### config.mk
export PLATFORM = asap7
export DESIGN_NAME = instruction_fetch
export DESIGN_NICKNAME = d
export VERILOG_FILES = /design/src/rtl/riscv_fetch_pkg.sv /design/src/rtl/fetch_addr_check.sv /design/src/rtl/instruction_fetch.sv
export SDC_FILE = /design/constraint.sdc
export NUM_CORES = 1
export LEC_CHECK = 0
export CORE_ASPECT_RATIO = 1.1
export CORE_UTILIZATION = 23
export CORNER = TC
export DETAILED_ROUTE_END_ITERATION = 8
export DONT_BUFFER_PORTS = 1
export GPL_TIMING_DRIVEN = 0
export SLEW_MARGIN = 10
export SYNTH_ARGS = -nofsm -noshare
export SYNTH_HDL_FRONTEND = slang
export SYNTH_SLANG_ARGS = --single-unit
### constraint.sdc
# times in ps, capacitances in fF
create_clock -name clock -period 980 [get_ports clock]
set_input_delay 98 -clock clock [delete_from_list [all_inputs] [get_ports clock]]
set_output_delay 98 -clock clock [all_outputs]
set_load 1 [all_outputs]
### src/rtl/riscv_fetch_pkg.sv
// Shared types and constants for the instruction-fetch side of the single-cycle datapath.
package riscv_fetch_pkg;

    typedef enum logic [1:0] {
        IDLE,
        RUN,
        FAULT
    } fetch_state_t;

    localparam int unsigned INSTR_WIDTH = 32;
    localparam logic [31:0] PC_STEP = 32'd4;
    localparam logic [INSTR_WIDTH-1:0] NOP_INSTR = 32'h0000_0013;

endpackage

### src/rtl/fetch_addr_check.sv
// Flags a byte address that is misaligned or beyond the end of a word-addressed memory.
module fetch_addr_check
    import riscv_fetch_pkg::*;
#(
    parameter int unsigned MEM_WORDS = 32
) (
    input  logic [INSTR_WIDTH-1:0] addr,
    output logic                   illegal
);

    logic [31:0] word_idx;

    assign word_idx = {2'b00, addr[31:2]};

    always_comb begin
        illegal = (addr[1:0] != 2'b00) || (word_idx >= MEM_WORDS);
    end

endmodule

### src/rtl/instruction_fetch.sv
// Program counter and fetch sequencing for a memory with one-cycle registered reads;
// pairs each returned word with the address that produced it.
module instruction_fetch
    import riscv_fetch_pkg::*;
#(
    parameter logic [31:0] RESET_PC  = 32'h0000_0000,
    parameter int unsigned MEM_WORDS = 32,
    parameter int unsigned CNT_WIDTH = 16
) (
    input  logic                   clock,
    input  logic                   reset,
    input  logic                   stall,
    input  logic                   redirect,
    input  logic [31:0]            redirectTarget,
    input  logic [INSTR_WIDTH-1:0] memInstr,
    output logic [31:0]            memPC,
    output logic [INSTR_WIDTH-1:0] instrOut,
    output logic [31:0]            pcOut,
    output logic                   instrValid,
    output logic                   fetchFault,
    output logic [31:0]            faultPC,
    output logic [CNT_WIDTH-1:0]   fetchCount
);

    fetch_state_t         state_q, state_d;
    logic [31:0]          pc_q, pc_d;
    logic [31:0]          pc_in_flight_q, pc_in_flight_d;
    logic [31:0]          fault_pc_q, fault_pc_d;
    logic [CNT_WIDTH-1:0] fetch_count_q, fetch_count_d;

    logic issue_illegal;
    logic issue;

    fetch_addr_check #(
        .MEM_WORDS(MEM_WORDS)
    ) u_addr_check (
        .addr   (memPC),
        .illegal(issue_illegal)
    );

    // While stalled in RUN the memory re-reads the held word so instrOut stays stable.
    always_comb begin
        memPC = pc_q;
        if (redirect) begin
            memPC = redirectTarget;
        end else if ((state_q == RUN) && stall) begin
            memPC = pc_in_flight_q;
        end
    end

    always_comb begin
        state_d        = state_q;
        pc_d           = pc_q;
        pc_in_flight_d = pc_in_flight_q;
        fault_pc_d     = fault_pc_q;
        fetch_count_d  = fetch_count_q;

        unique case (state_q)
            IDLE:    issue = 1'b1;
            RUN:     issue = redirect || !stall;
            FAULT:   issue = redirect;
            default: issue = 1'b0;
        endcase

        if (issue) begin
            if (issue_illegal) begin
                state_d    = FAULT;
                fault_pc_d = memPC;
            end else begin
                state_d        = RUN;
                pc_in_flight_d = memPC;
                pc_d           = memPC + PC_STEP;
                fetch_count_d  = fetch_count_q + CNT_WIDTH'(1);
            end
        end
    end

    always_ff @(posedge clock) begin
        if (reset) begin
            state_q        <= IDLE;
            pc_q           <= RESET_PC;
            pc_in_flight_q <= RESET_PC;
            fault_pc_q     <= 32'h0;
            fetch_count_q  <= '0;
        end else begin
            state_q        <= state_d;
            pc_q           <= pc_d;
            pc_in_flight_q <= pc_in_flight_d;
            fault_pc_q     <= fault_pc_d;
            fetch_count_q  <= fetch_count_d;
        end
    end

    assign instrOut   = memInstr;
    assign pcOut      = pc_in_flight_q;
    assign instrValid = (state_q == RUN);
    assign fetchFault = (state_q == FAULT);
    assign faultPC    = fault_pc_q;
    assign fetchCount = fetch_count_q;

endmodule
==> impl_metrics.toml <==
[final_layout]
mostFrequentLayoutCells = "112 x DFFHQNx1, 95 x INVx1, 66 x BUFx2"
fillers = 1616
nets = 741
final_core_utilization_pct = 25.14
final_common_cell = "DFFHQNx1"
drive_gt1_share_pct = 34.27
area_delta_synth_final_pct = 7.658
diodes = 0
multiInputGateArea_um2 = 41.67
seq_area_um2 = 32.66

[global_routing]
grt_pass1_wl_um = 3642
grt-ovfl-total = 0
grt_pass1_vias = 5727
grt_max_degree = 19
grtUsageTotal_pct = 6.876

[synth]
ys_ff_latch = 112
synth_top_flop_cell = "DFFHQNx1"
synthCells = 662
synth.yosys.seq_area_share_pct = 38.12
ys_warn_count = 1
syn_area_um2 = 85.67
syn_nets = 730
syn_area_per_cell_um2 = 0.1294
synth_cell_types = 33
synthArstFlopShare_pct = 0

[route]
antenna_left = 0
m3WireLength_um = 1159
post_drt_via_cell_ratio = 7.581
drcViolationCount = 0
wl_m4_um = 484
vias = 6254
drt_wl_total_um = 2644
wl_m2_um = 837
drt_iter0_drc = 145
firstDrtPassIters = 4
wl_per_cell_um = 3.205

[cts]
clockBufferDepth = 2
post-cts-setup-buffers = 0
tritoncts = "built"
cts_sinks = 112
cts.clk_slew.worst_paths_ps = 37
cts_buffers = 9
hold_buffers = 0
clk_latency_ps = 73
ctsResizeCount = 0
root_buffer = "BUFx4"
htree_levels = 3

[setup_path]
crit_arrival_ps = 543
crit_path_end_kind = "flip-flop"
critPathMaxFanout = 10
rr_worst_depth = 11
cp.buffers_inverters = 4
cp_slowest_stage_delay_ps = 81
reg2reg_from = "state_q[0]"
rr_endpoint = "faultPC[24]"
worstSetupStartpointType = "flip-flop"
cp_top_family = "simple AND/OR/NAND/NOR gates"
path_common_cell = "OR4x1"
crit_type = "flip-flop to flip-flop"
slowest_stage = "DFFHQNx1"
crit_chain = "INVx2 -> AND3x1 -> BUFx3 -> OA221x2 -> OR4x1 -> OR4x1 -> OR2x2 -> BUFx6f -> NAND2x2 -> BUFx2 -> OA211x2"
cp.required_ps = 1041
r2r_slack_ps = 497

[pwr]
finalPower_uw = 269.8
vdd.ir_drop.worst_uv = 700.2
power_density_nw_per_um2 = 2925
p_leak_nw = 75.31

[sta]
slew_violations = 0
tightest_slew_ps = 73.27
fin_crit_ps = 482.7
finClkSkew_ps = 6.758
fin_tns_setup_ps = 0
finalSetupViolations = 0
hold_viol_final = 0
grt_setup_unrepaired = "no"
fin_crit_sh_pct = 49.25
relSlewSlack_pct = 77.10
hold_slack_ps = 50.48
max_freq_mhz = 2072

[floorplanning]
initial_core_util_pct = 23.35
die_h_um = 22.24
ios = 214
fp-row-count = 74
die_w_um = 20.40
core_area_um2 = 366.8
die_area_um2 = 453.7

[flow_run]
cap_violations = 0

[min_path]
hold_path_startpoint = "reset"
hold-path-endpoint = "state_q[1]"
hold_class = "primary input to flip-flop"
hold_depth = 2

[placement]
gp_congestion = 0.5784
hpwl_um = 2138
io_buffers = 0

[status]
outcome = "finished, final reports clean"
-- final cells by class --
type                    count  area share, %
plain buffers              88          7.588
clock buffers              12          1.818
clock inverters             3         0.6165
inverters                  98          4.711
multi-input cells         364          45.18
flip-flops and latches    112          35.41
well taps                 148          4.679
-- where the power goes --
group	total, mW	internal, mW	switching [mW]
logic	0.0450	0.0188	0.0261
clock network	0.0845	0.0353	0.0492
registers	0.140	0.139	0.00115
-- synth_stat cells, types with 11 or more instances --
master | instances | area, µm²
OA211x2 | 55 | 6.415
DFFHQNx1 | 112 | 32.66
OR4x1 | 20 | 2.041
BUFx3 | 17 | 1.487
AO21x1 | 43 | 3.762
OR5x1 | 30 | 3.499
AND2x2 | 11 | 0.9623
BUFx2 | 66 | 4.811
INVx1 | 95 | 4.155
NAND2x1 | 37 | 3.237
OA221x2 | 24 | 5.599
OR3x1 | 16 | 1.400
AND3x1 | 11 | 0.9623
NOR2x1 | 56 | 4.899
-- sequential cells by signal, summed over array words and instances (netlist names) --
| name | count |
|---|---|
| pcOut | 30 |
| faultPC | 32 |
| fetchCount | 16 |
| pc_q | 32 |
| state_q | 2 |
-- metrics by stage --
stage,cells,cell area (µm²),setup slack [ps]
2_1_floorplan,662,85.67,517.7
3_3_place_gp,810,89.99,464.2
3_5_place_dp,810,89.99,465.2
4_1_cts,825,92.23,498.9
5_1_grt,825,92.23,483.0
6_report,825,92.23,497.3
-- kinds of logic (layout without fill, tap and decap cells) --
kind of cell / after synthesis / count (layout) / share of synthesized area, %
xor gates and xnor gates: 3 / 3 / 0.5616
and+or+nand+nor: 200 / 200 / 22.19
DFF: 112 / 112 / 38.12
buffers and inverters: 186 / 201 / 13.24
AOI/OAI and AO/OA: 161 / 161 / 25.88
-- worst reg2reg max path, stage delays in order, from the launching register on --
cell and delay (ps):
DFFHQNx1 81, INVx2 34, AND3x1 38, BUFx3 38, OA221x2 47, OR4x1 43
OR4x1 46, OR2x2 31, BUFx6f 23, NAND2x2 22, BUFx2 39, OA211x2 32
-- routing by layer --
layer / global-route usage (%) / vias to the layer above / share of wire, %
M1: - / 2295 / -
M2: 12.80 / 3306 / 32
M3: 12.79 / 518 / 44
M4: 5.579 / 135 / 18
M5: 2.911 / 0 / 6.1
M6: 0 / 0 / 0
M7: 0 / - / 0
-- worst max-delay path by stage --
stage | startpoint | end | cells past startpoint
after global routing | state_q[0] | faultPC[28] | 11
after floorplan | stall | pc_q[6] | 12
after global placement | stall | faultPC[5] | 12
final | state_q[0] | faultPC[24] | 11
after CTS | state_q[0] | faultPC[26] | 11
after detailed placement | stall | faultPC[2] | 12
Note: power is estimated with default switching activity, not from simulation.
